## src/rtl/core_sequencer.sv

```systemverilog
// core_sequencer: multicycle control FSM for the core.
// It steps FETCH -> DECODE -> EXEC -> (MEM) -> WRITE. It owns the instruction-
// and data-memory request/ready handshakes and latches the fetched instruction.
// It also drives the register-file and PC write strobes. It stops in HALT on
// ECALL or when a memory wait times out.
//
// Handshake rule: a request is raised combinationally from the current state.
// The access completes on the first posedge where both the request and its
// ready are high. A ready seen while no request is raised is ignored.
//
// Ports:
//   clk, rst           clock; synchronous active-high reset
//   run                allow new fetches (looked at only in FETCH)
//   imem_ready         instruction-fetch handshake complete; instr_in valid
//   instr_in           instruction word from instruction memory
//   mem_read/mem_write decode outputs; these choose whether MEM is visited
//   reg_write          decode output; gates rf_we in WRITE
//   dmem_ready         data access complete
//   state              current FSM state (0..5), exposed for debug
//   instr_raw          latched instruction
//   imem_req/dmem_req  memory requests (combinational)
//   rf_we/pc_we        write strobes (combinational)
//   halt, err          halted; err is set when a timeout caused the halt
//   instr_count        retired-instruction counter
module core_sequencer #(
  parameter int MEM_TIMEOUT = 255,
  parameter int CNT_W       = 32
) (
  input  logic             clk,
  input  logic             rst,
  input  logic             run,
  input  logic             imem_ready,
  input  logic [31:0]      instr_in,
  input  logic             mem_read,
  input  logic             mem_write,
  input  logic             reg_write,
  input  logic             dmem_ready,
  output logic [2:0]       state,
  output logic [31:0]      instr_raw,
  output logic             imem_req,
  output logic             dmem_req,
  output logic             rf_we,
  output logic             pc_we,
  output logic             halt,
  output logic             err,
  output logic [CNT_W-1:0] instr_count
);

  typedef enum logic [2:0] {
    S_FETCH  = 3'd0,
    S_DECODE = 3'd1,
    S_EXEC   = 3'd2,
    S_MEM    = 3'd3,
    S_WRITE  = 3'd4,
    S_HALT   = 3'd5
  } state_t;

  localparam logic [31:0] ECALL  = 32'h0000_0073;
  localparam int          WAIT_W = $clog2(MEM_TIMEOUT + 1);

  state_t             state_q, state_d;
  logic [31:0]        instr_q, instr_d;
  logic               halt_q, halt_d;
  logic               err_q, err_d;
  logic [CNT_W-1:0]   count_q, count_d;
  logic [WAIT_W-1:0]  wait_q, wait_d;
  logic [WAIT_W:0]    wait_inc;
  logic               timeout;

  // The counter is one bit wider so the compare cannot overflow.
  // A waiting cycle that would bring the counter to MEM_TIMEOUT halts.
  assign wait_inc = {1'b0, wait_q} + 1'b1;
  assign timeout  = (wait_inc >= (WAIT_W + 1)'(MEM_TIMEOUT));

  always_ff @(posedge clk) begin
    if (rst) begin
      state_q <= S_FETCH;
      instr_q <= '0;
      halt_q  <= 1'b0;
      err_q   <= 1'b0;
      count_q <= '0;
      wait_q  <= '0;
    end else begin
      state_q <= state_d;
      instr_q <= instr_d;
      halt_q  <= halt_d;
      err_q   <= err_d;
      count_q <= count_d;
      wait_q  <= wait_d;
    end
  end

  always_comb begin
    state_d  = state_q;
    instr_d  = instr_q;
    halt_d   = halt_q;
    err_d    = err_q;
    count_d  = count_q;
    wait_d   = wait_q;
    imem_req = 1'b0;
    dmem_req = 1'b0;
    rf_we    = 1'b0;
    pc_we    = 1'b0;
    case (state_q)
      S_FETCH: begin
        imem_req = run;
        if (!run) begin
          wait_d = '0;
        end else if (imem_ready) begin
          instr_d = instr_in;
          state_d = S_DECODE;
          wait_d  = '0;
        end else if (timeout) begin
          state_d = S_HALT;
          halt_d  = 1'b1;
          err_d   = 1'b1;
        end else begin
          wait_d = wait_inc[WAIT_W-1:0];
        end
      end
      S_DECODE: state_d = S_EXEC;
      S_EXEC: begin
        // A read and a write both set is still one data access.
        if (mem_read || mem_write) begin
          state_d = S_MEM;
          wait_d  = '0;
        end else begin
          state_d = S_WRITE;
        end
      end
      S_MEM: begin
        dmem_req = 1'b1;
        if (dmem_ready) begin
          state_d = S_WRITE;
          wait_d  = '0;
        end else if (timeout) begin
          state_d = S_HALT;
          halt_d  = 1'b1;
          err_d   = 1'b1;
        end else begin
          wait_d = wait_inc[WAIT_W-1:0];
        end
      end
      S_WRITE: begin
        if (instr_q == ECALL) begin
          state_d = S_HALT;
          halt_d  = 1'b1;
        end else begin
          rf_we   = reg_write;
          pc_we   = 1'b1;
          count_d = count_q + 1'b1;
          state_d = S_FETCH;
          wait_d  = '0;
        end
      end
      S_HALT: state_d = S_HALT;
      default: begin
        state_d = S_FETCH;
        wait_d  = '0;
      end
    endcase
    // While reset is held, no request or strobe may leak out.
    if (rst) begin
      imem_req = 1'b0;
      dmem_req = 1'b0;
      rf_we    = 1'b0;
      pc_we    = 1'b0;
    end
  end

  assign state       = state_q;
  assign instr_raw   = instr_q;
  assign halt        = halt_q;
  assign err         = err_q;
  assign instr_count = count_q;

endmodule

```

## config.mk

```make
export PLATFORM = ihp-sg13g2
export DESIGN_NAME = core_sequencer
export DESIGN_NICKNAME = d
export VERILOG_FILES = /design/src/rtl/core_sequencer.sv
export SDC_FILE = /design/constraint.sdc
export NUM_CORES = 1
export LEC_CHECK = 0
export BUFFER_PORTS_ARGS = -buffer_cell sg13g2_buf_1
export CAP_MARGIN = 20
export CORE_MARGIN = 30
export CORE_UTILIZATION = 58
export DETAILED_ROUTE_END_ITERATION = 10
export PLACE_DENSITY_LB_ADDON = 0.12
export REMOVE_ABC_BUFFERS = 1
export SETUP_SLACK_MARGIN = 0.3
export SLEW_MARGIN = 20
export SYNTH_ARGS = -nofsm -noshare
export SYNTH_HDL_FRONTEND = slang
export SYNTH_SLANG_ARGS = --single-unit
```

## constraint.sdc

```tcl
create_clock -name clk -period 2.1 [get_ports clk]
set_input_delay 0.42 -clock clk [delete_from_list [all_inputs] [get_ports clk]]
set_output_delay 0.42 -clock clk [all_outputs]
set_load 0.005 [all_outputs]
```

==> run metrics, run 1 <==
outcome finished, violations left; failing checks max-fanout violations; most used cell, CP nor4_2; crit path DAT 1310 ps; largest net degree at the start of global routing 17; NumNets Final 738; routed vias/inst 5.45; final setup margin 369 ps; first-pass GRT wire length 25,500 um; Clk pwr share 30.1%; cells after synthesis 478; Tcrit/Tclk final 82.4%; share of cells above drive strength 1 4.43%; Placement Setup Slack 506 ps; Achievable Freq 578 MHz; CTS tree built; crit-path cells nor4_2, nand2_1, nor4_2, a21o_2, nor2_2, and2_1, buf_1; CTS root buffer buf_4; Horiz. Die Dim 174 um; P_sw 528 uW; Final Hold Fails 0; unrepaired setup endpoints after global routing true; internal power 2680 uW; reg2reg setup slack 520 ps; switching portion of total power 16.5%; crit path launch type register; Worst-Margin Slew 415 ps; final non-filler cell total 699; Lkg Pwr 0.257 uW; CP endpoint kind output port; footprint of the multi-input gates 3400 um2; Sink Count 77; Crit Reg-Reg Endpoint instr_raw[28]; register share of total power 63.9%; setup violators final 0; total global routing track utilization 7.36%; synth top area cells dfrbpq_1 (50%), nand2_1 (8.3%), a21oi_1 (6.2%); max-fanout violation count 1; initial antenna violation count 0; HP Class in2reg; Yosys reg bits 77; core area 12,800 um2; HP Start instr_in[23]; Fin Setup TNS 0 ps; worst hold slack 252 ps; final core utilization 73.0%; Fin Clk Skew 3.44 ps; chip height 174 um; CTS Buffer Depth 2; reg2reg path depth 8; H-tree depth 4; mapped cell area 7510 um2; initial core utilization 58.5%; Residual DRC 0; Worst IR Drop VDD 0.00660 V; Unique masters post-synth 32; HPWL after DPL 13,500 um; Final Critical Period 1730 ps; Tap Count 0; Clock Latency Late Sink 330 ps; syn_area_per_cell 15.7 um2; Inst Count DP 675; post-synth top area share 50.2%; antenna cells 0; Worst Hold End instr_raw[23]; hold path depth 3; routed vias 3,811; Worst Path Max Fanout 3; area leader, netlist dfrbpq_1; Detail Route Antenna Nets 0; Crit-path slowest cell dfrbpq_1; Initial DRC Count 222; CTS Buf Count 17; maxcap violations 0; die area 30,200 um2; Critical R2R Launch state[0]; critical path class reg2out; GRT Residual Overflow 0; GPL Wtd Cong 0.546; vias in the first global route 3,882; CP max stage delay 190 ps; WL/cell 24.0 um; # rows 30; I/O Buffers 112; cts hold-fix bufs 0; Combinational Power Share 6.0%; Register Area 3780 um2; Critical Path RT 1680 ps; Initial DRT Pass Iterations 4; sequential share of the synthesized area 50.2%; area delta synth->final 24.8%; Routed Wire Length 16,800 um; Slew headroom 83.5%; max-slew violations 0; Ys Warns 1; Top Ports 113; PwrDens 342 nW/um2; Reg clk slew, reported paths 30 ps; Fillers 617
## cell families (layout without fill, tap and decap cells)
kind of cell / Yosys count / count (layout) / share of synthesized area, %
and+or+nand+nor: 244 / 244 / 28.1
xor gates and xnor gates: 4 / 4 / 0.773
muxes: 22 / 22 / 5.31
AOI/OAI and AO/OA: 81 / 81 / 10.5
buffers and inverters: 49 / 194 / 5.00
other: 1 / 77 / 0.0966
DFF: 77 / 77 / 50.2
## area by class of cell
class	instances	area share [%]
inverter	17	1.01
multi-input combinational	351	36.2
timing repair buffer	157	12.2
sequential	77	40.3
tie	77	5.96
clock buffer	17	4.18
clock inverter	3	0.174
## routing by layer
metal   vias to the layer above  wire (um)  share of wire [%]  track usage, %
Metal1                     2058          -                  -               -
Metal2                     1675       9220                 55            19.2
Metal3                       78       7070                 42            11.2
Metal4                        0        468                2.8               0
Metal5                        -          0                  0               0
## synthesized netlist by cell type (all sizes together)
cell type	number
mux2	22
nor3	11
nand3	15
or4	3
nor4	13
a21oi	53
o21ai	19
and4	4
and2	6
nand2	86
nor2	43
nor2b	29
a22oi	1
a21o	2
or3	3
tiehi	1
or2	5
nand4	15
xnor2	4
nand2b	7
inv	17
nand3b	4
buf	32
a221oi	6
dfrbpq	77
## worst max-delay path: cells and delay by family, from the launching register on
| family | cells | cell delay [ps] |
|---|---|---|
| and+or+nand+nor | 5 | 540 |
| DFF | 1 | 190 |
| AOI/OAI and AO/OA | 1 | 180 |
| buffers and inverters | 1 | 70 |
## flip-flops by register name, indices dropped and copies added (netlist names)
| name | cells |
|---|---|
| instr_count | 32 |
| state | 3 |
| err | 1 |
| instr_raw | 32 |
| halt | 1 |
| wait_q | 8 |
## how the worst max path moves through the flow
stage	startpoint	to	cells after the start
after floorplan	instr_raw[22]	rf_we	6
after global placement	instr_raw[22]	rf_we	7
after detailed placement	instr_raw[23]	rf_we	7
after CTS	instr_raw[10]	rf_we	7
after global routing	instr_raw[25]	rf_we	7
final	instr_raw[26]	rf_we	7
## power by group through the flow
| stage | sequential (uW) | clock [uW] | combinational [uW] |
|---|---|---|---|
| after floorplan | 2070 | 0 | 88.4 |
| after global placement | 2060 | 0 | 179 |
| after detailed placement | 2070 | 0 | 184 |
| after CTS | 2050 | 982 | 186 |
| after global routing | 2050 | 1030 | 217 |
| final | 2050 | 965 | 191 |
## cell usage in the layout, fill, tap and decap left out, types with 2 or more instances in the layout
| cell | Yosys | routed |
|---|---|---|
| buf_1 | 25 | 156 |
| nand2_1 | 86 | 86 |
| tiehi | 1 | 77 |
| dfrbpq_1 | 77 | 75 |
| a21oi_1 | 51 | 51 |
| nor2_1 | 43 | 41 |
| nor2b_1 | 29 | 29 |
| mux2_1 | 22 | 22 |
| inv_1 | 16 | 19 |
| o21ai_1 | 19 | 19 |
| buf_8 | 1 | 16 |
| nand3_1 | 15 | 15 |
| nand4_1 | 15 | 15 |
| nor3_1 | 10 | 10 |
| nor4_1 | 12 | 9 |
| nand2b_1 | 7 | 7 |
| and2_1 | 6 | 6 |
| a221oi_1 | 6 | 6 |
| or2_1 | 5 | 5 |
| nor4_2 | 1 | 4 |
| and4_1 | 4 | 4 |
| nand3b_1 | 4 | 4 |
| xnor2_1 | 4 | 4 |
| or3_1 | 3 | 3 |
| or4_1 | 3 | 3 |
| nor2_2 | 0 | 2 |
| a21oi_2 | 2 | 2 |
| dfrbpq_2 | 0 | 2 |
## what timing repair did
action / in CTS / in global routing
setup endpoints to repair: 2 / 2
hold endpoints to repair: 0 / 0
pin swaps: 3 / 5
setup buffers: 1 / 3
gates resized for setup: 3 / 5
## per-stage QoR
step / total power [uW] / area, um2
final: 3200 / 9380
after floorplan: 2150 / 7780
after CTS: 3210 / 9330
after global placement: 2240 / 8890
after global routing: 3300 / 9380
after detailed placement: 2250 / 8890
No activity file was read; power rests on OpenSTA's default activity.
==> inputs of run 2 (changes only) <==
--- a/config.mk
+++ b/config.mk
@@ -8,7 +8,7 @@
 export BUFFER_PORTS_ARGS = -buffer_cell sg13g2_buf_1
 export CAP_MARGIN = 20
 export CORE_MARGIN = 30
-export CORE_UTILIZATION = 58
+export CORE_UTILIZATION = 54
 export DETAILED_ROUTE_END_ITERATION = 10
 export PLACE_DENSITY_LB_ADDON = 0.12
 export REMOVE_ABC_BUFFERS = 1
==> constraint.sdc (replaced) <==
create_clock -name clk -period 1.6 [get_ports clk]
set_input_delay 0.32 -clock clk [delete_from_list [all_inputs] [get_ports clk]]
set_output_delay 0.32 -clock clk [all_outputs]
set_load 0.005 [all_outputs]
==> run metrics, run 2 (synthesized netlist as in run 1, its figures left out) <==
outcome finished, violations left; failing checks max-fanout violations, negative setup slack; reg2reg path depth 9 (+1); Tcrit/Tclk final 104%; hold path depth 3 (unchanged); Fin Clk Skew 5.16 ps (+1.72 ps); GPL Wtd Cong 0.551 (+0.93%); Top Ports 113 (unchanged); Initial DRC Count 192 (-14%); die area 31,700 um2 (+4.8%); Sink Count 77 (unchanged); Worst IR Drop VDD 0.0133 V (+100%); Clock Latency Late Sink 330 ps (about the same); initial core utilization 54.5% (-4.0 points); antenna cells 0 (unchanged); routed vias 3,973 (+4.3%); delay-heaviest family, CP simple AND/OR/NAND/NOR gates; largest net degree at the start of global routing 17 (unchanged); Horiz. Die Dim 178 um (+2.4%); most common cell after layout, fill and taps aside buf_1; critical path class reg2out; grt Metal3 use 11.4% (+0.29 points); Worst-Margin Slew 211 ps (-204 ps); reg2reg setup slack 140 ps (-380 ps); crit path DAT 1340 ps (+30 ps); GRT Residual Overflow 0 (unchanged); Residual DRC 0 (unchanged); CP max stage delay 190 ps (about the same); final core utilization 71.5% (-1.5 points); Metal4 Use GR 0% (unchanged); Detail Route Antenna Nets 0 (unchanged); Final Hold Fails 0 (unchanged); Slew headroom 91.6% (+8.1 points); share of cells above drive strength 1 11.0% (+6.6 points); first-pass GRT wire length 26,500 um (+3.7%); most frequent cells in the layout buf_1 (165), nand2_1 (80), tiehi (77); Power Total 4220 uW (+32%); CP endpoint kind output port; CTS root buffer buf_4; CTS Buffer Depth 2 (unchanged); HPWL after DPL 13,900 um (+3.3%); Lkg Pwr 0.299 uW (+16%); Worst Hold End instr_raw[28]; Top Usage Layer GRT Metal2; CTS tree built; most used cell, CP nor4_2; CTS Buf Count 17 (unchanged); WL/cell 24.1 um (+0.62%); Tap Count 0 (unchanged); Worst Path Max Fanout 3 (unchanged); Achievable Freq 603 MHz; Critical Path RT 1280 ps (-400 ps); I/O Buffers 112 (unchanged); chip height 178 um (+2.4%); Routed Wire Length 17,600 um (+4.8%); routed vias/inst 5.46 (about the same); core area 13,800 um2 (+7.3%); Metal2 Use GR 19.1% (-0.063 points); setup violators final 2 (+2); Crit Reg-Reg Endpoint wait_q[3]; total global routing track utilization 7.43% (+0.072 points); Final Critical Period 1660 ps; # rows 31 (+3.3%); HP Start instr_in[28]; max-slew violations 0 (unchanged); NumNets Final 767 (+3.9%); final setup margin -58.2 ps (-427 ps); Initial DRT Pass Iterations 4 (unchanged); crit-path cells nor4_2, nand2_1, nor4_2, a21o_1, nor2_2, and2_1, buf_2; max-fanout violation count 1 (unchanged); HP Class in2reg; initial antenna violation count 0 (unchanged); H-tree depth 4 (unchanged); Crit-path slowest cell dfrbpq_1; Placement Setup Slack 91.1 ps (-415 ps); area delta synth->final 31.1%; unrepaired setup endpoints after global routing true; vias in the first global route 4,059 (+4.6%); maxcap violations 0 (unchanged); Critical R2R Launch instr_raw[22]; crit path launch type register; buffers plus inverters on the worst setup path 1 (unchanged); Reg clk slew, reported paths 30 ps (about the same); PwrDens 428 nW/um2 (+25%)
run 2: cell count changes in the layout (fill, tap and decap cells not counted), moves of 3 or more:
cell	previous run	this run
dfrbpq_1	75	63
dfrbpq_2	2	14
buf_2	1	12
buf_1	156	165
buf_8	16	24
nand2_1	86	80
nand2_2	0	6
a21oi_1	51	46
a21oi_2	2	7
nor2_1	41	38
nor2_2	2	5
run 2: routing by layer:
metal	part of all wire, %	vias to the layer above	wire [um]
Metal2	55	1750	9700
Metal3	42	99	7420
Metal4	2.5	0	433
Metal1	-	2124	-
Metal5	0	-	0
run 2: final cells by class:
| class | instances | area (um2) |
|---|---|---|
| timing repair buffer | 186 | 1510 |
| clock inverter | 3 | 16.3 |
| fill | 642 | 3930 |
| inverter | 17 | 105 |
| tie | 77 | 559 |
| multi-input combinational | 351 | 3470 |
| clock buffer | 17 | 392 |
| sequential | 77 | 3800 |
run 2: worst max path at each step:
stage / to / start / cells after the start / slack (ps)
after floorplan: rf_we / instr_raw[22] / 6 / 60
after global placement: wait_q[3] / instr_raw[21] / 7 / 160
after detailed placement: instr_count[31] / instr_count[1] / 6 / 90
after CTS: rf_we / instr_raw[28] / 7 / -60
after global routing: rf_we / instr_raw[26] / 7 / -200
final: rf_we / instr_raw[22] / 7 / -60
run 2: tightest hold or removal path, stage by stage:
cell	delay, ps
buf_1	50
nand2_1	30
a21oi_1	50
run 2: per-stage QoR:
step                cell area (um2)  TNS [ps]  hold WS, ps  std cells
floorplan                      7780         0          268        522
global placement               9000         0          272        684
detailed placement             9000         0          286        684
CTS                            9610     -58.7          127        716
global route                   9850      -398          117        728
finish                         9850      -110          148        728
run 2: timing repair:
item,CTS,global route
hold buffers,0,0
gates resized for setup,22,34
endpoints found under the setup margin,43,60
pin swaps,14,27
setup buffers,12,12
gates cloned,0,0
run 2: power breakdown:
| part | switching (uW) | internal [uW] |
|---|---|---|
| logic | 164 | 105 |
| clock network | 499 | 758 |
| registers | 26.3 | 2660 |
| total | 689 | 3530 |
==> inputs of run 3 (changes only) <==
--- a/config.mk
+++ b/config.mk
@@ -7,8 +7,10 @@
 export LEC_CHECK = 0
 export BUFFER_PORTS_ARGS = -buffer_cell sg13g2_buf_1
 export CAP_MARGIN = 20
+export CELL_PAD_IN_SITES_DETAIL_PLACEMENT = 1
+export CELL_PAD_IN_SITES_GLOBAL_PLACEMENT = 1
 export CORE_MARGIN = 30
-export CORE_UTILIZATION = 54
+export CORE_UTILIZATION = 42
 export DETAILED_ROUTE_END_ITERATION = 10
 export PLACE_DENSITY_LB_ADDON = 0.12
 export REMOVE_ABC_BUFFERS = 1
==> run metrics, run 3 (synthesized netlist as in run 1, its figures left out) <==
Slew headroom 87.7% (-3.9 points); die area 37,500 um2 (+19%); routed vias/inst 5.42 (-0.63%); Routed Wire Length 19,500 um (+11%); Horiz. Die Dim 194 um (+8.9%); H-tree depth 4 (unchanged); routed vias 4,051 (+2.0%); max-slew violations 0 (unchanged); Fin Clk Skew 7.33 ps (+2.17 ps); Critical Path RT 1280 ps (about the same); WL/cell 26.1 um (+8.1%); CP max stage delay 190 ps (about the same); share of cells above drive strength 1 10.3% (-0.68 points); unrepaired setup endpoints after global routing true; outcome finished, violations left; I/O Buffers 112 (unchanged); chip height 194 um (+8.9%); max-fanout violation count 1 (unchanged); CTS root buffer buf_4; total global routing track utilization 7.03% (-0.41 points); Worst IR Drop VDD 0.00587 V (-56%); Placement Setup Slack 58.4 ps (-32.7 ps); hold path depth 3 (unchanged); HPWL after DPL 15,200 um (+9.0%); crit-path cells nor4_2, nand2_1, nor4_2, a21o_1, nor2_2, and2_1, buf_2; HP Start instr_in[23]; failing checks max-fanout violations, negative setup slack; Residual DRC 0 (unchanged); Tap Count 0 (unchanged); initial core utilization 42.5% (-12 points); most frequent cells in the layout buf_1 (175), nand2_1 (84), tiehi (77); Worst Path Max Fanout 2 (-1); Lkg Pwr 0.446 uW (+49%); CP endpoint kind output port; antenna cells 0 (unchanged); Initial DRC Count 172 (-10%); placed instance area 9010 um2 (+0.14%); Sink Count 77 (unchanged); NumNets Final 786 (+2.5%); CTS Buf Count 17 (unchanged); largest net degree at the start of global routing 17 (unchanged); most used cell, CP nor4_2; core area 17,700 um2 (+28%); final instance area 9930 um2 (+0.77%); crit path DAT 1290 ps (-50 ps); vias in the first global route 4,347 (+7.1%); CTS tree built; initial antenna violation count 0 (unchanged); Reg clk slew, reported paths 30 ps (about the same); area delta synth->final 32.1%; Final Critical Period 1610 ps (-44.2 ps); final setup margin -14.0 ps (+44.2 ps); Crit Reg-Reg Endpoint halt; Tcrit/Tclk final 101% (-2.8 points); cts hold-fix bufs 0 (unchanged); setup violators final 1 (-1); CTS Buffer Depth 2 (unchanged); reg2reg path depth 15 (+6); Final Hold Fails 0 (unchanged); crit path launch type register; Top Ports 113 (unchanged); critical path class reg2out; Crit-path slowest cell dfrbpq_2; Critical R2R Launch state[1]; Worst-Margin Slew 308 ps (+96.9 ps); first-pass GRT wire length 29,700 um (+12%); # rows 35 (+13%); Worst Hold End instr_raw[23]; reg2reg setup slack 160 ps (+20 ps); PwrDens 430 nW/um2 (+0.48%); HP Class in2reg; maxcap violations 0 (unchanged); Detail Route Antenna Nets 0 (unchanged); GRT Residual Overflow 0 (unchanged); Clock Latency Late Sink 330 ps (about the same); GPL Wtd Cong 0.552 (+0.15%); most common cell after layout, fill and taps aside buf_1; Achievable Freq 620 MHz (+2.7%); Initial DRT Pass Iterations 4 (unchanged)
==> run 3: cell count changes in the layout (fill, tap and decap cells not counted), sizes merged <==
| cell | delta |
|---|---|
| buf | +19 |
==> run 3: worst max-delay path: cells and delay by family (launching register included) <==
| family | cells | cell delay, ps |
|---|---|---|
| AO/OA/AOI/OAI | 1 | 180 |
| buffers and inverters | 1 | 80 |
| flip-flops | 1 | 190 |
| AND/OR/NAND/NOR | 5 | 530 |
==> run 3: worst max path at each step <==
stage                       start              to  slack [ps]  cells after the start
floorplan           instr_raw[22]           rf_we          60                      6
global placement    instr_raw[21]  instr_count[9]         110                      8
detailed placement  instr_raw[22]       wait_q[2]          60                      7
CTS                 instr_raw[25]           rf_we         -50                      7
global route        instr_raw[23]           rf_we        -140                      7
finish              instr_raw[25]           rf_we         -10                      7
==> run 3: report_power, final <==
group	total [uW]	internal [uW]	switching (uW)
Combinational	297	120	177
Sequential	2690	2660	25.7
Clock	1280	758	525
==> run 3: layout make-up <==
cell class,count,area (um2)
Multi-Input combinational cell,351,3430
Clock buffer,17,392
Inverter,17,94.3
Fill cell,1270,7730
Sequential cell,77,3790
Clock inverter,3,16.3
Timing Repair Buffer,205,1640
Tie cell,77,559
==> run 3: what timing repair did <==
item / 4_1_cts / 5_1_grt
cloned: 0 / 0
gates resized for setup: 33 / 21
setup buffers: 33 / 7
setup endpoints to repair: 67 / 79
pin swaps: 23 / 8
==> run 3: metrics by stage <==
step           hold slack [ps]  setup TNS [ps]  power [uW]  util (%)  instances
6_report                   158           -14.0        4270      56.2        747
2_1_floorplan              268               0        2830         -        522
3_3_place_gp               273               0        2960      51.0        687
4_1_cts                    137           -50.3        4300      55.6        740
3_5_place_dp               279               0        2970      51.0        687
5_1_grt                    130            -223        4420      56.2        747
==> run 3: metal layers <==
metal / routed length, um / up-vias / GRT usage (%)
Metal4: 275 / 0 / 0
Metal1: - / 2164 / -
Metal3: 8080 / 58 / 10.6
Metal5: 0 / - / 0
Metal2: 11100 / 1829 / 18.3
